This run uses the IHP SG13G2 PDK with a modified .lib file. The gates' delay, capacitance and power values were changed, so the results differ from those of the original IHP SG13G2. The other PDK files (.lef, .gds, wire RC) are unchanged.

<file path="src/rtl/score_keeper_if.sv">
// -----------------------------------------------------------------------------
// score_keeper_if
// Groups every score_keeper signal except clk and reset.
//   Controls toward the keeper : ena, start_new_game, result_valid, hit
//   Status from the keeper     : score[7:0], shots_left[3:0], streak[3:0],
//                                game_over, playing, shot_done, high_score[7:0]
// Modports:
//   master - the side that drives the controls and observes the status
//   slave  - the score keeper itself
// -----------------------------------------------------------------------------
interface score_keeper_if;
    logic       ena;
    logic       start_new_game;
    logic       result_valid;
    logic       hit;
    logic [7:0] score;
    logic [3:0] shots_left;
    logic [3:0] streak;
    logic       game_over;
    logic       playing;
    logic       shot_done;
    logic [7:0] high_score;

    modport master (
        output ena, start_new_game, result_valid, hit,
        input  score, shots_left, streak, game_over, playing, shot_done, high_score
    );

    modport slave (
        input  ena, start_new_game, result_valid, hit,
        output score, shots_left, streak, game_over, playing, shot_done, high_score
    );
endinterface

</file>
<file path="src/rtl/score_keeper.sv">
// -----------------------------------------------------------------------------
// score_keeper
// Game score tracker: counts resolved shots during a game, keeps a hit streak
// that boosts the score, and ends the game when the shot budget is spent.
//
// Parameters:
//   SHOTS_PER_GAME - shots per game (1..15)
//   STREAK_MAX     - saturation value of the hit streak (0..15)
// Ports:
//   clk   - sole clock, rising edge
//   reset - asynchronous, active-high
//   sk    - score_keeper_if.slave: ena, start_new_game, result_valid, hit in;
//           score, shots_left, streak, game_over, playing, shot_done,
//           high_score out
// Configuration macro:
//   SCORE_KEEPER_HIGH_SCORE_EN - when defined, high_score keeps the best final
//   score since reset; when undefined high_score is constant zero.
// -----------------------------------------------------------------------------
module score_keeper #(
    parameter int SHOTS_PER_GAME = 8,
    parameter int STREAK_MAX     = 7
) (
    input  logic          clk,
    input  logic          reset,
    score_keeper_if.slave sk
);
    localparam logic [3:0] SHOTS_L  = 4'(SHOTS_PER_GAME);
    localparam logic [3:0] STREAK_L = 4'(STREAK_MAX);

    typedef enum logic [1:0] {IDLE, PLAY, OVER} state_t;

    state_t     state_q, state_d;
    logic [7:0] score_q, score_d;
    logic [3:0] shots_left_q, shots_left_d;
    logic [3:0] streak_q, streak_d;
    logic       shot_done_q, shot_done_d;
    logic       start_prev_q, rv_prev_q;
    // Set once start_new_game has been seen low after reset, so a request
    // already held high across reset release cannot start a game.
    logic       start_arm_q;

    logic       start_edge, rv_edge;
    logic [8:0] score_sum;

    assign start_edge = sk.start_new_game & ~start_prev_q & start_arm_q;
    assign rv_edge    = sk.result_valid & ~rv_prev_q;
    // 9 bits: worst case 255 + 1 + 15 still fits, bit 8 flags saturation.
    assign score_sum  = {1'b0, score_q} + 9'd1 + {5'd0, streak_q};

    always_comb begin
        state_d      = state_q;
        score_d      = score_q;
        shots_left_d = shots_left_q;
        streak_d     = streak_q;
        shot_done_d  = 1'b0;
        // Start wins over a coincident shot, in every state.
        if (start_edge) begin
            state_d      = PLAY;
            score_d      = 8'd0;
            streak_d     = 4'd0;
            shots_left_d = SHOTS_L;
        end else if (state_q == PLAY && rv_edge) begin
            shot_done_d  = 1'b1;
            shots_left_d = shots_left_q - 4'd1;
            if (sk.hit) begin
                score_d  = score_sum[8] ? 8'hFF : score_sum[7:0];
                streak_d = (streak_q >= STREAK_L) ? STREAK_L : streak_q + 4'd1;
            end else begin
                streak_d = 4'd0;
            end
            if (shots_left_q == 4'd1) begin
                state_d = OVER;
            end
        end
    end

    always_ff @(posedge clk or posedge reset) begin
        if (reset) begin
            state_q      <= IDLE;
            score_q      <= 8'd0;
            shots_left_q <= 4'd0;
            streak_q     <= 4'd0;
            shot_done_q  <= 1'b0;
            start_prev_q <= 1'b0;
            rv_prev_q    <= 1'b0;
            start_arm_q  <= 1'b0;
        end else if (sk.ena) begin
            state_q      <= state_d;
            score_q      <= score_d;
            shots_left_q <= shots_left_d;
            streak_q     <= streak_d;
            shot_done_q  <= shot_done_d;
            start_prev_q <= sk.start_new_game;
            rv_prev_q    <= sk.result_valid;
            if (!sk.start_new_game) begin
                start_arm_q <= 1'b1;
            end
        end else begin
            shot_done_q  <= 1'b0;
        end
    end

`ifdef SCORE_KEEPER_HIGH_SCORE_EN
    logic [7:0] high_score_q, high_score_d;

    always_comb begin
        high_score_d = high_score_q;
        if (state_q == PLAY && state_d == OVER && score_d > high_score_q) begin
            high_score_d = score_d;
        end
    end

    always_ff @(posedge clk or posedge reset) begin
        if (reset) begin
            high_score_q <= 8'd0;
        end else if (sk.ena) begin
            high_score_q <= high_score_d;
        end
    end

    assign sk.high_score = high_score_q;
`else
    assign sk.high_score = 8'd0;
`endif

    assign sk.score      = score_q;
    assign sk.shots_left = shots_left_q;
    assign sk.streak     = streak_q;
    assign sk.playing    = (state_q == PLAY);
    assign sk.game_over  = (state_q == OVER);
    // The pulse is suppressed immediately while the design is disabled.
    assign sk.shot_done  = shot_done_q & sk.ena;
endmodule

</file>
<file path="src/flat_wrapper.sv">
// flat-port wrapper written by rule: the top's interface ports become plain ports
module score_keeper_flat 
#(
    parameter int SHOTS_PER_GAME = 8,
    parameter int STREAK_MAX     = 7
)
  (clk, reset, sk_ena, sk_start_new_game, sk_result_valid, sk_hit, sk_score, sk_shots_left, sk_streak, sk_game_over, sk_playing, sk_shot_done, sk_high_score);
  score_keeper_if sk_i ();
  input  logic clk;
  input  logic reset;
  input wire logic [$bits(sk_i.ena)-1:0] sk_ena;
  input wire logic [$bits(sk_i.start_new_game)-1:0] sk_start_new_game;
  input wire logic [$bits(sk_i.result_valid)-1:0] sk_result_valid;
  input wire logic [$bits(sk_i.hit)-1:0] sk_hit;
  output wire logic [$bits(sk_i.score)-1:0] sk_score;
  output wire logic [$bits(sk_i.shots_left)-1:0] sk_shots_left;
  output wire logic [$bits(sk_i.streak)-1:0] sk_streak;
  output wire logic [$bits(sk_i.game_over)-1:0] sk_game_over;
  output wire logic [$bits(sk_i.playing)-1:0] sk_playing;
  output wire logic [$bits(sk_i.shot_done)-1:0] sk_shot_done;
  output wire logic [$bits(sk_i.high_score)-1:0] sk_high_score;
  assign sk_i.ena = sk_ena;
  assign sk_i.start_new_game = sk_start_new_game;
  assign sk_i.result_valid = sk_result_valid;
  assign sk_i.hit = sk_hit;
  assign sk_score = sk_i.score;
  assign sk_shots_left = sk_i.shots_left;
  assign sk_streak = sk_i.streak;
  assign sk_game_over = sk_i.game_over;
  assign sk_playing = sk_i.playing;
  assign sk_shot_done = sk_i.shot_done;
  assign sk_high_score = sk_i.high_score;
  score_keeper #(.SHOTS_PER_GAME(SHOTS_PER_GAME), .STREAK_MAX(STREAK_MAX)) u_core (.clk(clk), .reset(reset), .sk(sk_i));
endmodule
</file>
<file path="config.mk">
export PLATFORM = ihp-sg13g2
export DESIGN_NAME = score_keeper_flat
export DESIGN_NICKNAME = d
export VERILOG_FILES = /design/src/rtl/score_keeper_if.sv /design/src/rtl/score_keeper.sv /design/src/flat_wrapper.sv
export SDC_FILE = /design/constraint.sdc
export NUM_CORES = 1
export LEC_CHECK = 0
export ABC_AREA = 1
export BUFFER_PORTS_ARGS = -buffer_cell sg13g2_buf_1
export CAP_MARGIN = 30
export CORE_AREA = 20 20 85 88
export DETAILED_ROUTE_END_ITERATION = 8
export DIE_AREA = 0 0 105 108
export LIB_FILES = /design/modified/sg13g2_stdcell_typ_1p20V_25C.lib
export PLACE_DENSITY = 0.86
export RECOVER_POWER = 100
export SLEW_MARGIN = 15
export SYNTH_ARGS = -nofsm -noshare
export SYNTH_HDL_FRONTEND = slang
export SYNTH_SLANG_ARGS = --single-unit
</file>
<file path="constraint.sdc">
create_clock -name clk -period 1.25 [get_ports clk]
set_clock_uncertainty 0.15 [all_clocks]
set_input_delay 0.25 -clock clk [delete_from_list [all_inputs] [get_ports clk]]
set_output_delay 0.25 -clock clk [all_outputs]
set_load 0.01 [all_outputs]
</file>
<file path="ihp-sg13g2_excerpts/config.mk">
# Excerpt of ihp-sg13g2/config.mk
# The design's config.mk overrides what is set with ?=.
export DONT_USE_CELLS += \
sg13g2_lgcp_1 \
sg13g2_sighold \
sg13g2_slgcp_1 \
sg13g2_dfrbp_2
export IO_PLACER_V ?= Metal2
export IO_PLACER_H ?= Metal3
export CORE_MARGIN ?= 17.5
export PLACE_DENSITY ?= 0.65
export MIN_ROUTING_LAYER    ?= Metal2
export MAX_ROUTING_LAYER    ?= Metal5
</file>
<file path="ihp-sg13g2_excerpts/tech.lef">
# Excerpt of ihp-sg13g2/lef/sg13g2_tech.lef
LAYER Metal1
  TYPE ROUTING ;
  DIRECTION HORIZONTAL ;
  PITCH 0.42 ;
  WIDTH 0.16 ;
END Metal1
LAYER Metal2
  TYPE ROUTING ;
  DIRECTION VERTICAL ;
  PITCH 0.48 ;
  WIDTH 0.20 ;
END Metal2
LAYER Metal3
  TYPE ROUTING ;
  DIRECTION HORIZONTAL ;
  PITCH 0.42 ;
  WIDTH 0.20 ;
END Metal3
LAYER Metal4
  TYPE ROUTING ;
  DIRECTION VERTICAL ;
  PITCH 0.48 ;
  WIDTH 0.20 ;
END Metal4
LAYER Metal5
  TYPE ROUTING ;
  DIRECTION HORIZONTAL ;
  PITCH 0.42 ;
  WIDTH 0.20 ;
END Metal5
# Excerpt of ihp-sg13g2/lef/sg13g2_stdcell.lef
SITE CoreSite
  CLASS CORE ;
  SIZE 0.48 BY 3.78 ;
END CoreSite
</file>
<file path="ihp-sg13g2_excerpts/setRC.tcl">
# Excerpt of ihp-sg13g2/setRC.tcl
# kohm/um and pF/um, for estimates until the routed wires are extracted.
set_layer_rc -layer Metal2 -resistance 2.53519E-03 -capacitance 1.69121E-04
set_layer_rc -layer Metal3 -resistance 1.54329E-03 -capacitance 1.82832E-04
set_layer_rc -layer Metal4 -resistance 6.31424E-04 -capacitance 1.66454E-04
set_layer_rc -layer Metal5 -resistance 6.84051E-04 -capacitance 8.57431E-05
set_wire_rc -signal -resistance 2.07259E-03 -capacitance 1.73072E-04
set_wire_rc -clock -resistance 2.48603E-03 -capacitance 1.44812E-04
</file>
<file path="ihp-sg13g2_excerpts/modified/cells.lib">
/* Modified .lib (not the original IHP SG13G2 values) */
/* An excerpt, not the whole library; the values are the modified ones that the flow read. It holds,
   for a selection of cell families, the type with the most total area after synthesis of run 1. It
   also covers part of the worst setup path after layout of run 1. Some of that path's arcs have
   their delay table, with only the index points near the path's slews and loads. Where several
   tables fit an arc's edges, the slowest sets its delay; tables that set no delay on this path are
   left out. Further tables are examples, with their first few index points only. Other cells,
   attributes and tables are omitted. */
/* /design/modified/sg13g2_stdcell_typ_1p20V_25C.lib (modified) */
library (sg13g2_stdcell_typ_1p20V_25C) {
  delay_model : table_lookup;
  capacitive_load_unit (1,pf);
  leakage_power_unit : "1pW";
  time_unit : "1ns";
  voltage_unit : "1V";
  nom_voltage : 1.2;
  power_lut_template (POWER_7x7ds1) {
    variable_1 : input_transition_time;
    variable_2 : total_output_net_capacitance;
  }
  lu_table_template (TIMING_DELAY_7x7ds1) {
    variable_1 : input_net_transition;
    variable_2 : total_output_net_capacitance;
  }
  power_lut_template (passive_POWER_7x1ds1) {
    variable_1 : input_transition_time;
  }
  cell (sg13g2_a21oi_1) {
    area : 9.072;
    cell_leakage_power : 151.11;
    pin (Y) {
      direction : "output";
      function : "!((A1*A2)+B1)";
      timing () {
        related_pin : "A1";
        timing_sense : negative_unate;
        timing_type : combinational;
        cell_rise (TIMING_DELAY_7x7ds1) {
          index_1 ("0.0186, 0.0966");
          index_2 ("0.001, 0.0234");
          values ( \
            "0.041281, 0.157259", \
            "0.0639301, 0.185823" \
          );
        }
      }
    }
    pin (A1) {
      direction : "input";
      capacitance : 0.00201933;
      rise_capacitance : 0.00200057;
      fall_capacitance : 0.00203809;
    }
    pin (A2) {
      direction : "input";
      capacitance : 0.00204316;
      rise_capacitance : 0.0020742;
      fall_capacitance : 0.00201212;
    }
    pin (B1) {
      direction : "input";
      capacitance : 0.00192845;
      rise_capacitance : 0.0019757;
      fall_capacitance : 0.00188122;
    }
  }
  cell (sg13g2_buf_1) {
    area : 7.2576;
    cell_leakage_power : 205.19;
    pin (X) {
      direction : "output";
      function : "A";
      timing () {
        related_pin : "A";
        timing_sense : positive_unate;
        timing_type : combinational;
        cell_rise (TIMING_DELAY_7x7ds1) {
          index_1 ("0.174, 0.3294, 0.6408");
          index_2 ("0.0234, 0.039");
          values ( \
            "0.198104, 0.248638", \
            "0.235137, 0.285576", \
            "0.288849, 0.338856" \
          );
        }
      }
    }
    pin (A) {
      direction : "input";
      capacitance : 0.00165227;
      rise_capacitance : 0.00167369;
      fall_capacitance : 0.00163086;
    }
  }
  cell (sg13g2_dfrbpq_1) {
    area : 48.9888;
    cell_leakage_power : 719.828;
    pin (Q) {
      direction : "output";
      function : "IQ";
      timing () {
        related_pin : "CLK";
        timing_sense : non_unate;
        timing_type : rising_edge;
        cell_rise (TIMING_DELAY_7x7ds1) {
          index_1 ("0.0186, 0.0966, 0.174");
          index_2 ("0.001, 0.0234");
          values ( \
            "0.140681, 0.1994", \
            "0.174495, 0.233732", \
            "0.197597, 0.256725" \
          );
        }
      }
    }
    pin (CLK) {
      direction : "input";
      capacitance : 0.00271429;
      rise_capacitance : 0.00290996;
      fall_capacitance : 0.002486;
      internal_power () {
        rise_power (passive_POWER_7x1ds1) {
          index_1 ("0.0186, 0.0966");
          values ( \
            "0.0104945, 0.0101275" \
          );
        }
      }
    }
    pin (D) {
      direction : "input";
      capacitance : 0.00139123;
      rise_capacitance : 0.00138134;
      fall_capacitance : 0.00140113;
    }
    pin (RESET_B) {
      direction : "input";
      capacitance : 0.00498493;
      rise_capacitance : 0.00499466;
      fall_capacitance : 0.00497681;
    }
    ff (IQ,IQN) {
      clear : "RESET_B'";
      clocked_on : "CLK";
      next_state : "D";
    }
  }
  cell (sg13g2_inv_1) {
    area : 5.4432;
    cell_leakage_power : 108.996;
    pin (Y) {
      direction : "output";
      function : "!(A)";
      timing () {
        related_pin : "A";
        timing_sense : negative_unate;
        timing_type : combinational;
        cell_fall (TIMING_DELAY_7x7ds1) {
          index_1 ("0.0186, 0.0966, 0.174");
          index_2 ("0.001, 0.0234");
          values ( \
            "0.0180943, 0.0656549", \
            "0.0361126, 0.107244", \
            "0.0458702, 0.138224" \
          );
        }
      }
      internal_power () {
        related_pin : "A";
        rise_power (POWER_7x7ds1) {
          index_1 ("0.0186, 0.0966, 0.174");
          index_2 ("0.001, 0.0234");
          values ( \
            "0.00132098, 0.0016987", \
            "0.00132059, 0.00148844", \
            "0.00148022, 0.00143998" \
          );
        }
      }
    }
    pin (A) {
      direction : "input";
      capacitance : 0.00240866;
      rise_capacitance : 0.00245213;
      fall_capacitance : 0.0023652;
    }
  }
  cell (sg13g2_nand2_1) {
    area : 7.2576;
    cell_leakage_power : 119.431;
    pin (Y) {
      direction : "output";
      function : "!(A*B)";
      internal_power () {
        related_pin : "B";
        rise_power (POWER_7x7ds1) {
          index_1 ("0.0186, 0.0966, 0.174");
          index_2 ("0.001, 0.0234");
          values ( \
            "0.00189897, 0.0020426", \
            "0.00175046, 0.00191008", \
            "0.00186371, 0.00185004" \
          );
        }
      }
    }
    pin (A) {
      direction : "input";
      capacitance : 0.00291479;
      rise_capacitance : 0.00295692;
      fall_capacitance : 0.00287266;
    }
    pin (B) {
      direction : "input";
      capacitance : 0.0030079;
      rise_capacitance : 0.00312699;
      fall_capacitance : 0.0028888;
    }
  }
  cell (sg13g2_nand3_1) {
    area : 9.072;
    pin (Y) {
      direction : "output";
      function : "!(A*B*C)";
      timing () {
        related_pin : "A";
        timing_sense : negative_unate;
        timing_type : combinational;
        cell_fall (TIMING_DELAY_7x7ds1) {
          index_1 ("0.0186, 0.0966, 0.174");
          index_2 ("0.001, 0.0234");
          values ( \
            "0.0298721, 0.122565", \
            "0.047206, 0.147615", \
            "0.0582306, 0.171584" \
          );
        }
      }
    }
    pin (A) {
      direction : "input";
      capacitance : 0.00290857;
      rise_capacitance : 0.0029449;
      fall_capacitance : 0.00287224;
    }
    pin (B) {
      direction : "input";
      capacitance : 0.00303958;
      rise_capacitance : 0.00314606;
      fall_capacitance : 0.00293311;
    }
    pin (C) {
      direction : "input";
      capacitance : 0.00300896;
      rise_capacitance : 0.00313125;
      fall_capacitance : 0.00288667;
    }
  }
  cell (sg13g2_nor2_1) {
    area : 7.2576;
    cell_leakage_power : 199.846;
    pin (Y) {
      direction : "output";
      function : "!(A+B)";
    }
    pin (A) {
      direction : "input";
      capacitance : 0.00316231;
      rise_capacitance : 0.00313267;
      fall_capacitance : 0.00319195;
    }
    pin (B) {
      direction : "input";
      capacitance : 0.00303582;
      rise_capacitance : 0.00311248;
      fall_capacitance : 0.00295915;
    }
  }
  cell (sg13g2_nor2_2) {
    area : 10.8864;
    pin (Y) {
      direction : "output";
      function : "!(A+B)";
      timing () {
        related_pin : "B";
        timing_sense : negative_unate;
        timing_type : combinational;
        cell_rise (TIMING_DELAY_7x7ds1) {
          index_1 ("0.0186, 0.0966");
          index_2 ("0.001, 0.0234");
          values ( \
            "0.0291972, 0.0933582", \
            "0.0484898, 0.125247" \
          );
        }
      }
    }
    pin (A) {
      direction : "input";
      capacitance : 0.00603545;
      rise_capacitance : 0.0059879;
      fall_capacitance : 0.006083;
    }
    pin (B) {
      direction : "input";
      capacitance : 0.00582849;
      rise_capacitance : 0.00598116;
      fall_capacitance : 0.00567581;
    }
  }
  cell (sg13g2_o21ai_1) {
    area : 9.072;
    cell_leakage_power : 239.35;
    pin (Y) {
      direction : "output";
      function : "!((A1+A2)*B1)";
      timing () {
        related_pin : "B1";
        timing_sense : negative_unate;
        timing_type : combinational;
        when : "(!A1 * A2)";
        cell_rise (TIMING_DELAY_7x7ds1) {
          index_1 ("0.0186, 0.0966");
          index_2 ("0.001, 0.0234, 0.039");
          values ( \
            "0.0290945, 0.115288, 0.173328", \
            "0.0554911, 0.163454, 0.222756" \
          );
        }
      }
    }
    pin (A1) {
      direction : "input";
      capacitance : 0.00266352;
      rise_capacitance : 0.0027367;
      fall_capacitance : 0.00259035;
    }
    pin (A2) {
      direction : "input";
      capacitance : 0.00263907;
      rise_capacitance : 0.00278676;
      fall_capacitance : 0.00249139;
    }
    pin (B1) {
      direction : "input";
      capacitance : 0.00253561;
      rise_capacitance : 0.0026067;
      fall_capacitance : 0.00246452;
    }
  }
  cell (sg13g2_or2_1) {
    area : 9.072;
    cell_leakage_power : 295.28;
    pin (X) {
      direction : "output";
      function : "(A+B)";
      timing () {
        related_pin : "A";
        timing_sense : positive_unate;
        timing_type : combinational;
        cell_rise (TIMING_DELAY_7x7ds1) {
          index_1 ("0.0186, 0.0966, 0.174");
          index_2 ("0.001, 0.0234");
          values ( \
            "0.0732767, 0.159043", \
            "0.12159, 0.208036", \
            "0.152746, 0.240323" \
          );
        }
      }
    }
    pin (A) {
      direction : "input";
      capacitance : 0.00239469;
      rise_capacitance : 0.00238552;
      fall_capacitance : 0.00240384;
    }
    pin (B) {
      direction : "input";
      capacitance : 0.00222821;
      rise_capacitance : 0.00227849;
      fall_capacitance : 0.00217791;
    }
  }
  cell (sg13g2_tielo) {
    area : 7.2576;
    cell_leakage_power : 122.059;
    pin (L_LO) {
      direction : "output";
      function : "0";
    }
  }
  cell (sg13g2_xnor2_1) {
    area : 14.5152;
    cell_leakage_power : 231.773;
    pin (Y) {
      direction : "output";
      function : "!(A^B)";
      timing () {
        related_pin : "A";
        timing_sense : non_unate;
        timing_type : combinational;
        cell_rise (TIMING_DELAY_7x7ds1) {
          index_1 ("0.0186, 0.0966, 0.174");
          index_2 ("0.001, 0.0234, 0.039");
          values ( \
            "0.0598357, 0.205057, 0.303982", \
            "0.0901316, 0.240441, 0.339767", \
            "0.108952, 0.271004, 0.371187" \
          );
        }
      }
    }
    pin (A) {
      direction : "input";
      capacitance : 0.00562179;
      rise_capacitance : 0.00565498;
      fall_capacitance : 0.0055886;
    }
    pin (B) {
      direction : "input";
      capacitance : 0.00508831;
      rise_capacitance : 0.00510961;
      fall_capacitance : 0.00506701;
    }
  }
}
</file>
Results with the modified .lib:
==> Word level (Yosys, flattened, before mapping) <==
Cells that the tools add are included.
{ "classes": {"addsub": 4, "order_cmp": 1, "eq_ne": 3, "n_mux": 16, "bitwise_logic": 7, "n_reduce_logical": 8} }
{ "ops": {"columns": ["operator", "count"], "rows": [
  ["$mux 8", 4],
  ["$mux 4", 6],
  ["$add 8x1->9 const B", 1],
  ["$add 9x4->9", 1],
  ["$mux 2", 3],
  ["$reduce_and 3->1", 2],
  ["$reduce_bool 2->1", 3],
  ["$add 4x1->4 const B", 1],
  ["$and 1x1->1", 4],
  ["$eq 4x1->1 const B", 1],
  ["$ge 4x3->1 const B", 1],
  ["$reduce_and 2->1", 2],
  ["$sub 4x1->4 const B", 1],
  ["$mux 1", 3],
  ["$not 1->1", 3],
  ["$eq 2x1->1 const B", 1],
  ["$eq 2x2->1 const B", 1],
  ["$logic_and 1x1->1", 1]
]} }
{ "word_totals": {"register_bits": 22, "output_inout_bits": 27, "word_cells": 47} }

==> Depth between registers and ports, before layout <==
Gate-level depths: netlist of run 1.
{ "logic_depth": {"ltp_word": 6, "ltp_mapped": 13, "mapped_depth_nobuf": 13} }

==> Worst setup path after synthesis of run 1 <==
OpenSTA, ideal clock, no wires.
{ "synth_timing": {"path_kind": "in2reg", "from": "input port sk_start_new_game", "to": "register u_core.score_q[6] (netlist: u_core.sk.score[6])", "setup_time_ns": 0.104, "arrival_ns": 0.724, "required_ns": 0.996, "slack_ns": 0.272, "stages": 9, "cell_sequence": "nand3_1 > inv_2 > nand2_2 > inv_1 > a21o_1 > buf_8 > nand4_1 > inv_1 > nor2_2"} }
{ "synth_via": {"elab_chain_cells": 4} }
{ "synth_lines": {"columns": ["item", "line", "text"], "rows": [
  ["start, declared", "flat_wrapper.sv:12", "input wire logic [$bits(sk_i.start_new_game)-1:0] sk_start_new_game;"],
  ["$and 1x1->1 * (2 in series)", "score_keeper.sv:45", "assign start_edge = sk.start_new_game & ~start_prev_q & start_arm_q;"],
  ["$reduce_bool 2->1 (no source line)", null, null],
  ["$reduce_and 3->1 (no source line)", null, null],
  ["end signal, assigned", "score_keeper.sv:89", "score_q <= score_d;"],
  ["end, declared", "score_keeper.sv:33", "logic [7:0] score_q, score_d;"]
]} }
Mark *: on every way between the ends. The rest lies on a longest branch, timed or not.
A chain may end at the register's enable or synchronous reset.

==> Worst setup path in the final report of run 1 <==
{ "layout_timing": {"from": "register u_core.state_q[0]", "to": "register u_core.streak_q[0] (netlist: u_core.sk.streak[0])"} }
{ "layout_via": {"elab_chain_cells": 4} }
{ "layout_lines": {"columns": ["item", "line", "text"], "rows": [
  ["start, declared", "score_keeper.sv:32", "state_t state_q, state_d;"],
  ["start signal, assigned", "score_keeper.sv:88", "state_q <= state_d;"],
  ["$eq 2x1->1", "score_keeper.sv:62", "end else if (state_q == PLAY && rv_edge) begin"],
  ["$logic_and 1x1->1", "score_keeper.sv:62", null],
  ["$reduce_bool 2->1 (no source line)", null, null],
  ["$reduce_and 2->1 (no source line)", null, null],
  ["end signal, assigned", "score_keeper.sv:91", "streak_q <= streak_d;"],
  ["end, declared", "score_keeper.sv:35", "logic [3:0] streak_q, streak_d;"]
]} }
Every way passes these cells.

==> The excerpt's cells in the synthesized netlist of run 1 <==
{ "synth_cells_by_type": {"columns": ["lib_cell", "count", "total_area_um2"], "rows": [
  ["dfrbpq_1", 21, 1028.8],
  ["nand2_1", 46, 333.8],
  ["inv_1", 22, 119.8],
  ["o21ai_1", 10, 90.7],
  ["a21oi_1", 8, 72.6],
  ["buf_1", 9, 65.3],
  ["nand3_1", 7, 63.5],
  ["xnor2_1", 4, 58.1],
  ["nor2_1", 5, 36.3],
  ["nor2_2", 3, 32.7],
  ["or2_1", 1, 9.1],
  ["tielo", 1, 7.3],
  ["types not in the excerpt (10)", 22, 250.3],
  ["all cells", 159, 2168.2]
]} }

==> Worst setup path after layout of run 1, arc by arc <==
Loads are pin plus wire capacitance. Wire resistance can move a delay away from a plain table lookup.
{ "layout_launch": {"path_kind": "reg2reg", "launch_clk_at_ns": 0.2199} }
{ "layout_path_arcs": {"columns": ["lib_cell", "pins", "edges", "wire_delay_in_ns", "input_transition_ns", "output_load_pF", "cell_delay_ns"], "rows": [
  ["dfrbpq_1", "CLK -> Q", "rise -> rise", 0.0000, 0.0744, 0.0100, 0.1885],
  ["inv_1", "A -> Y", "rise -> fall", 0.0001, 0.0450, 0.0073, 0.0399],
  ["nor2_2", "B -> Y", "fall -> rise", 0.0001, 0.0297, 0.0075, 0.0510],
  ["nand3_1", "A -> Y", "rise -> fall", 0.0001, 0.0459, 0.0137, 0.0899],
  ["a21oi_1", "A1 -> Y", "fall -> rise", 0.0001, 0.0911, 0.0224, 0.1783],
  ["buf_1", "A -> X", "rise -> rise", 0.0004, 0.1838, 0.0255, 0.2070],
  ["nand3_1", "A -> Y", "rise -> fall", 0.0002, 0.1284, 0.0037, 0.0644],
  ["o21ai_1", "B1 -> Y", "fall -> rise", 0.0000, 0.0490, 0.0016, 0.0419]
]} }
{ "layout_path_end": {"arrival_ns": 1.0819, "required_ns": 1.2098, "slack_ns": 0.1278} }

Results with the modified .lib:
==> flow_summary.toml, run 1 <==
[outcome]
outcome = "finished, final reports clean"

[sta]
relSlewSlack_pct = 89.1
post-route-period-util_pct = 89.8
final.setup.worst_slack_ns = 0.128
drv_fanout = 0
fin_tns_setup_ns = 0
drv_slew = 0
tightest_slew_ns = 0.272
post-route-min-period_ns = 1.12
finalHoldViolCount = 0
setup_viol = 0
fmax_mhz = 891
hold_ws_ns = 0.0463
grt_setup_unrepaired = "no"

[detailed_routing]
antenna_left = 0
avgRoutedWirePerCell_um = 18.1
drt_wl_total_um = 3470
first_pass_iters = 4
routed_via_density = 5.06
drc = 0
dr.first_iter.drc_count = 38
vias = 967

[global_routing]
grt_max_degree = 9
grt_use_total_pct = 4.75
overflow = 0
grt_pass1_wl_um = 5850
grt_pass1_vias = 946
grt_antenna_before_repair = 0

[yosys]
synth_area_leader_cell = "dfrbpq_1"
yosysSeqAreaShare_pct = 47.4
ys_top_cells_by_area = "dfrbpq_1 47%, nand2_1 15%, inv_1 5.5%"
synth-main-ff-cell = "dfrbpq_1"
syn-cell-area_sq_um = 2170
yosysWarnings = 1
synth_xor_area_share_pct = 4.02
synth-seq-cells = 21
synth_top_area_share_pct = 47.4
synthMuxAreaShare_pct = 0
yosys.area_share.simple_pct = 26.1
synth-compound-area-share_pct = 9.20
syn_area_per_cell_sq_um = 13.6
synth_cells = 159
synth_cell_types = 22
synth_comb_area_leader = "simple AND/OR/NAND/NOR gates"

[flow_run]
cap_viol_max_count = 0

[final_layout]
fin_util_pct = 57.3
drive_gt1_share_pct = 8.38
regArea_sq_um = 1030
mostFrequentLayoutCells = "47 x nand2_1, 27 x buf_1, 24 x inv_1"
final_net_count = 196
final_common_cell = "nand2_1"
area_delta_synth_final_pct = 10.1
multiInputGateArea_sq_um = 846
antenna_cells = 0
final_cell_area_sq_um = 2390
num-fill-cells = 241

[clock_network]
clock-sinks = 21
hold_buffers = 0
cts_resized = 0
cts_tree = "done"
cts_setup_buffers = 0
cts_buffers = 5
h-tree-depth = 2
path_clk_slew_ns = 0.07
clock_latency_ns = 0.22
root_buffer = "buf_2"
clockBufferDepth = 2

[power_and_ir_drop]
p_leak_nw = 235
pwr-share-clk_pct = 14.5
pwr-share-seq_pct = 57.3
vdd_drop_max_uv = 8850
switchingPower_mw = 0.564
power_frac_comb_pct = 28.1
p_sw_share_pct = 27.5
pwr_density_cell_nw_per_um2 = 860
intPower_mw = 1.49

[worst_setup_path]
crit_required_ns = 1.21
critical_path_arrival_ns = 1.08
worstPathMaxFanout = 7
crit_type = "reg2reg"
cp-end-kind = "flop"
start_kind = "flop"

[placed_design]
port_buffers = 23
gp_congestion = 0.497
pre_cts_ws_ns = 0.0534
placed_area_sq_um = 2310
dp_hpwl_um = 2860

[worst_hold_path]
hold_path_class = "in2reg"

[floorplan]
die_area_sq_um = 11300
die_w_um = 105
core_area_sq_um = 4160
start_util_pct = 52.1
nWellTaps = 0
num_io_pins = 33
die_h_um = 108
std_cell_rows = 17
metal layers:
metal   GRT usage (%)  vias up  routed length, um
Metal5              0        -                  0
Metal2           12.5      397               1900
Metal3           7.06       20               1510
Metal4              0        0                 58
Metal1              -      550                  -
metrics by stage:
stage | power (mW) | cells
6_report | 2.05 | 191
5_1_grt | 2.18 | 191
2_1_floorplan | 1.63 | 167
4_1_cts | 2.07 | 191
3_3_place_gp | 1.78 | 183
3_5_place_dp | 1.79 | 183
cells by family (layout without fill, tap and decap cells):
kind of cell | count (synthesis) | in the layout
AND/OR/NAND/NOR | 71 | 71
buffers and inverters | 39 | 63
AO/OA/AOI/OAI | 21 | 21
flip-flops | 21 | 21
XOR/XNOR | 6 | 6
other | 1 | 9
synthesized netlist by cell type, drive strengths merged, types with 2 or more instances:
| cell type | count |
|---|---|
| xnor2 | 4 |
| nand2 | 49 |
| xor2 | 2 |
| nor3 | 2 |
| inv | 28 |
| buf | 11 |
| nand4 | 2 |
| a21oi | 8 |
| nand3 | 7 |
| nand2b | 2 |
| a21o | 2 |
| dfrbpq | 21 |
| nor2 | 8 |
| o21ai | 10 |
power by group through the flow:
stage / Combinational (mW) / Sequential (mW) / Clock, mW
floorplan: 0.413 / 1.21 / 0
global placement: 0.578 / 1.20 / 0
detailed placement: 0.588 / 1.20 / 0
CTS: 0.589 / 1.18 / 0.303
global route: 0.658 / 1.20 / 0.329
finish: 0.578 / 1.18 / 0.298
flip-flops by register name, summed over array words and instances (netlist names):
signal,cells
u_core.state_q,2
u_core.rv_prev_q,1
u_core.sk.score,8
u_core.shot_done_q,1
u_core.start_prev_q,1
u_core.sk.streak,3
u_core.start_arm_q,1
u_core.sk.shots_left,4
path summary, 6_finish.rpt:
check	start	endpoint	slack, ns	cells past startpoint
worst max-delay path	u_core.state_q[0]	u_core.sk.streak[0]	0.13	7
worst min-delay path	sk_result_valid	u_core.rv_prev_q	0.05	3
worst max register to register	u_core.state_q[0]	u_core.sk.streak[0]	0.13	7
worst min register to register	u_core.sk.score[5]	u_core.sk.score[5]	0.12	2
max in group asynchronous	reset	u_core.sk.score[7]	0.53	3
min in group asynchronous	reset	u_core.sk.score[2]	0.30	3
critical path, stage by stage (launching register included):
cell	delay [ns]
dfrbpq_1	0.19
inv_1	0.04
nor2_2	0.05
nand3_1	0.09
a21oi_1	0.18
buf_1	0.21
nand3_1	0.06
o21ai_1	0.04
area by class of cell:
type	count	area share (%)
Inverter	28	6.84
Tie cell	9	2.74
Timing Repair Buffer	27	8.21
Clock buffer	8	3.72
Multi-Input combinational cell	98	35.4
Sequential cell	21	43.1
Power figures use the tool's default switching activity.
==> run 2: changes to the inputs <==
Settings changed: RECOVER_POWER 100 to 25.
Results with the modified .lib:
==> run 2 against run 1 <==
  * Final cell count did not move
  * Critical path depth unchanged
  * Largest power group unchanged
  * Maximum frequency up 0.43%
  * Clock power is essentially flat
  * Worst setup slack better by 0.0048 ns
  * Die area stayed put
  * Largest cell class unchanged
  * Via count shrank 0.31%
  * Critical path type unchanged
==> flow_summary.toml, run 2 (same netlist as run 1, synthesis figures left out) <==
[final_layout]
final_net_count = 196
largest_reg_flops = 8
drive_gt1_share_pct = 10.5
multiInputGateArea_sq_um = 853
final_common_cell = "nand2_1"
area_delta_synth_final_pct = 10.6
final_cell_area_sq_um = 2400
mostFrequentLayoutCells = "46 x nand2_1, 27 x buf_1, 22 x inv_1"
antenna_cells = 0
num-fill-cells = 238
regArea_sq_um = 1030

[clock_network]
path_clk_slew_ns = 0.07
clock_latency_ns = 0.22
cts_tree = "done"
hold_buffers = 0
clock-sinks = 21
clockBufferDepth = 2
cts_setup_buffers = 0
cts_resized = 0
cts_buffers = 5
root_buffer = "buf_2"
h-tree-depth = 2

[detailed_routing]
routed_via_density = 5.05
avgRoutedWirePerCell_um = 18.2
vias = 964
first_pass_iters = 4
drt_wl_total_um = 3470
dr.first_iter.drc_count = 39
drc = 0
antenna_left = 0

[power_and_ir_drop]
intPower_mw = 1.49
p_total_mw = 2.06
pwr-share-seq_pct = 57.3
vdd_drop_max_uv = 8850
p_leak_nw = 235
power_frac_comb_pct = 28.2
pwr_density_cell_nw_per_um2 = 858
switchingPower_mw = 0.567
p_sw_share_pct = 27.6
pwr-share-clk_pct = 14.5

[sta]
grt_setup_unrepaired = "no"
drv_slew = 0
relSlewSlack_pct = 89.1
finalHoldViolCount = 0
tightest_slew_ns = 0.274
drv_fanout = 0
fmax_mhz = 895
post-route-min-period_ns = 1.12
setup_viol = 0
fin_tns_setup_ns = 0
post-route-period-util_pct = 89.4

[worst_setup_path]
worstPathMaxFanout = 7
cp-end-kind = "flop"
start_kind = "flop"
critical_path_arrival_ns = 1.08
crit_required_ns = 1.21
crit_type = "reg2reg"

[floorplan]
die_area_sq_um = 11300
start_util_pct = 52.1
die_h_um = 108
nWellTaps = 0
die_w_um = 105
core_area_sq_um = 4160
num_io_pins = 33
std_cell_rows = 17

[global_routing]
grt_pass1_vias = 946
grt_use_total_pct = 4.75
grt_max_degree = 9
grt_antenna_before_repair = 0
grt_pass1_wl_um = 5850
overflow = 0

[placed_design]
port_buffers = 23
dp_hpwl_um = 2860
placed_area_sq_um = 2310
gp_congestion = 0.497

[flow_run]
cap_viol_max_count = 0

[worst_hold_path]
hold_path_class = "in2reg"

[outcome]
outcome = "finished, final reports clean"
-- run 2: critical path, stage by stage (launching register included) --
cell	delay [ns]
dfrbpq_1	0.19
inv_2	0.03
nor2_2	0.05
nand3_1	0.09
a21oi_1	0.18
buf_1	0.21
nand3_1	0.06
o21ai_1	0.04
-- run 2: per-stage QoR --
stage	instances	worst slack, ns	hold slack, ns	utilization [%]
3_3_place_gp	183	0.0973	0.0897	55.5
3_5_place_dp	183	0.0534	0.100	55.5
4_1_cts	191	0.141	0.0440	57.6
2_1_floorplan	167	0.272	0.0805	-
5_1_grt	191	0.0619	0.0342	57.6
6_report	191	0.133	0.0456	57.6
-- run 2: layer usage --
metal	up-vias	global-route usage, %	routed length, um
Metal1	549	-	-
Metal2	393	12.5	1900
Metal3	22	7.06	1500
Metal4	0	0	72
Metal5	-	0	0
-- run 2: layout make-up --
cell class / count / area share [%]
Multi-Input combinational cell: 98 / 35.6
Timing Repair Buffer: 27 / 8.17
Tie cell: 9 / 2.72
Clock buffer: 8 / 3.71
Inverter: 28 / 6.96
Sequential cell: 21 / 42.9
-- run 2: worst paths after layout --
| path | start | to | slack, ns | depth (start not counted) |
|---|---|---|---|---|
| worst max-delay path | u_core.state_q[0] | u_core.sk.streak[0] | 0.13 | 7 |
| worst min-delay path | sk_result_valid | u_core.rv_prev_q | 0.05 | 3 |
| worst max register to register | u_core.state_q[0] | u_core.sk.streak[0] | 0.13 | 7 |
| worst min register to register | u_core.sk.score[5] | u_core.sk.score[5] | 0.12 | 2 |
| max in group asynchronous | reset | u_core.sk.score[7] | 0.53 | 3 |
| min in group asynchronous | reset | u_core.sk.score[2] | 0.30 | 3 |
-- run 2: power by group through the flow --
stage	logic [mW]	clock network, mW	registers (mW)
floorplan	0.413	0	1.21
global placement	0.578	0	1.20
detailed placement	0.588	0	1.20
CTS	0.589	0.303	1.18
global route	0.660	0.329	1.20
finish	0.580	0.298	1.18
==> run 3: changes to the inputs <==
Settings changed: CORE_AREA 20 20 85 88 to 20 20 83 86, DIE_AREA 0 0 105 108 to 0 0 103 106, PLACE_DENSITY 0.86 to 0.91, SKIP_LAST_GASP set to 1.
Clock period 1.25 ns to 1.39 ns, I/O delays scaled along.
Results with the modified .lib:
==> run 3 against run 2 <==
  * Global-route usage up 0.62 points
  * Sequential share of layout area up 0.13 points
  * Power down 9.2%
  * Die area down 3.7%
  * Largest cell class unchanged
  * First-iteration DRC count up 92%
  * Non-clock buffer count down 1
  * Largest power group unchanged
  * Sequential power down 10%
  * Clock power down 13%
  * Final area down 0.30%
==> flow_summary.toml, run 3 (same netlist as run 1, synthesis figures left out) <==
[clock_network]
cts_buffers = 5
path_clk_slew_ns = 0.07
clock_latency_ns = 0.22
clockBufferDepth = 2
cts_resized = 0
h-tree-depth = 2
cts_setup_buffers = 0
hold_buffers = 0
cts_tree = "done"
root_buffer = "buf_2"
clock-sinks = 21

[sta]
drv_fanout = 0
finalHoldViolCount = 0
setup_viol = 0
fmax_mhz = 867
grt_setup_unrepaired = "no"
tightest_slew_ns = 0.265
fin_tns_setup_ns = 0
post-route-period-util_pct = 83.0
relSlewSlack_pct = 89.4
post-route-min-period_ns = 1.15
drv_slew = 0
hold_ws_ns = 0.0974

[final_layout]
antenna_cells = 0
final_net_count = 195
fin_util_pct = 63.4
drive_gt1_share_pct = 10.5
largest_reg_flops = 8
mostFrequentLayoutCells = "46 x nand2_1, 26 x buf_1, 22 x inv_1"
fin_cells = 190
final_common_cell = "nand2_1"
area_delta_synth_final_pct = 10.3

[power_and_ir_drop]
pwr-share-clk_pct = 13.9
intPower_mw = 1.34
vdd_drop_max_uv = 5930
switchingPower_mw = 0.528
pwr-share-seq_pct = 56.7
pwr_density_cell_nw_per_um2 = 781
power_frac_comb_pct = 29.4
p_leak_nw = 189
p_sw_share_pct = 28.2

[placed_design]
post-place-cells = 182
dp_hpwl_um = 3240
port_buffers = 23
gp_congestion = 0.515

[worst_hold_path]
hp-start = "sk_result_valid"
hold_path_depth = 3
hold_path_class = "in2reg"

[detailed_routing]
drt_wl_total_um = 3910
antenna_left = 0
dr.first_iter.drc_count = 75
wl_metal2_um = 1960
highest_layer = "Metal5"
drc = 0
dr_wl_metal3_um = 1740
wl_metal4_um = 205
routed_via_density = 5.54
first_pass_iters = 4
vias = 1053
avgRoutedWirePerCell_um = 20.6

[worst_setup_path]
r2r_cells = 7
r2r_start = "u_core.state_q[0]"
crit_type = "reg2reg"
crit_path_start = "u_core.state_q[0]"
cp-end-kind = "flop"
worstPathMaxFanout = 7
start_kind = "flop"
critical_path_arrival_ns = 1.10
crit_required_ns = 1.34

[flow_run]
cap_viol_max_count = 0

[floorplan]
die_area_sq_um = 10900
num_io_pins = 33
die_h_um = 106
start_util_pct = 57.5
core_area_sq_um = 3770
die_w_um = 103
std_cell_rows = 16
nWellTaps = 0

[outcome]
outcome = "finished, final reports clean"

[global_routing]
grt_pass1_wl_um = 6260
grt_pass1_vias = 1006
grt_use_total_pct = 5.37
overflow = 0
grt_antenna_before_repair = 0
grt_max_degree = 9
run 3: changes by cell type in the layout (fill, tap and decap cells not counted):
cell,change
buf_1,-1
run 3: cell type report:
| cell class | count | area [sq um] |
|---|---|---|
| Clock buffer | 8 | 88.9 |
| Fill cell | 200 | 1380 |
| Inverter | 28 | 167 |
| Multi-Input combinational cell | 98 | 853 |
| Sequential cell | 21 | 1030 |
| Tie cell | 9 | 65.3 |
| Timing Repair Buffer | 26 | 189 |
run 3: final timing paths:
| kind | endpoint | slack, ns |
|---|---|---|
| max | u_core.sk.streak[0] | 0.24 |
| min | u_core.rv_prev_q | 0.1 |
| max reg2reg | u_core.sk.streak[0] | 0.24 |
| min reg2reg | u_core.sk.shots_left[1] | 0.12 |
| max in group asynchronous | u_core.start_prev_q | 0.51 |
| min in group asynchronous | u_core.sk.score[5] | 0.24 |
run 3: worst max-delay path, cell delays in order, from the launching register on:
cell,delay (ns)
dfrbpq_1,0.21
inv_2,0.03
nor2_2,0.04
nand3_1,0.09
a21oi_1,0.19
buf_1,0.21
nand3_1,0.06
o21ai_1,0.05
run 3: per-layer routing:
metal   global-route usage (%)  up-vias
Metal3                    8.00       46
Metal2                    14.0      458
Metal1                       -      547
Metal4                   0.414        2
Metal5                       0        -
run 3: power by group through the flow:
stage	Sequential [mW]	Combinational [mW]	Clock (mW)
after floorplan	1.09	0.372	0
after detailed placement	1.08	0.549	0
after global routing	1.07	0.615	0.295
after CTS	1.06	0.556	0.270
after global placement	1.07	0.516	0
final	1.06	0.549	0.259
run 3: through the flow:
step	power, mW	setup WS (ns)	area, sq um
4_1_cts	1.89	0.254	2400
3_3_place_gp	1.59	0.224	2310
3_5_place_dp	1.63	0.142	2310
2_1_floorplan	1.46	0.384	2230
5_1_grt	1.98	0.158	2390
6_report	1.87	0.236	2390
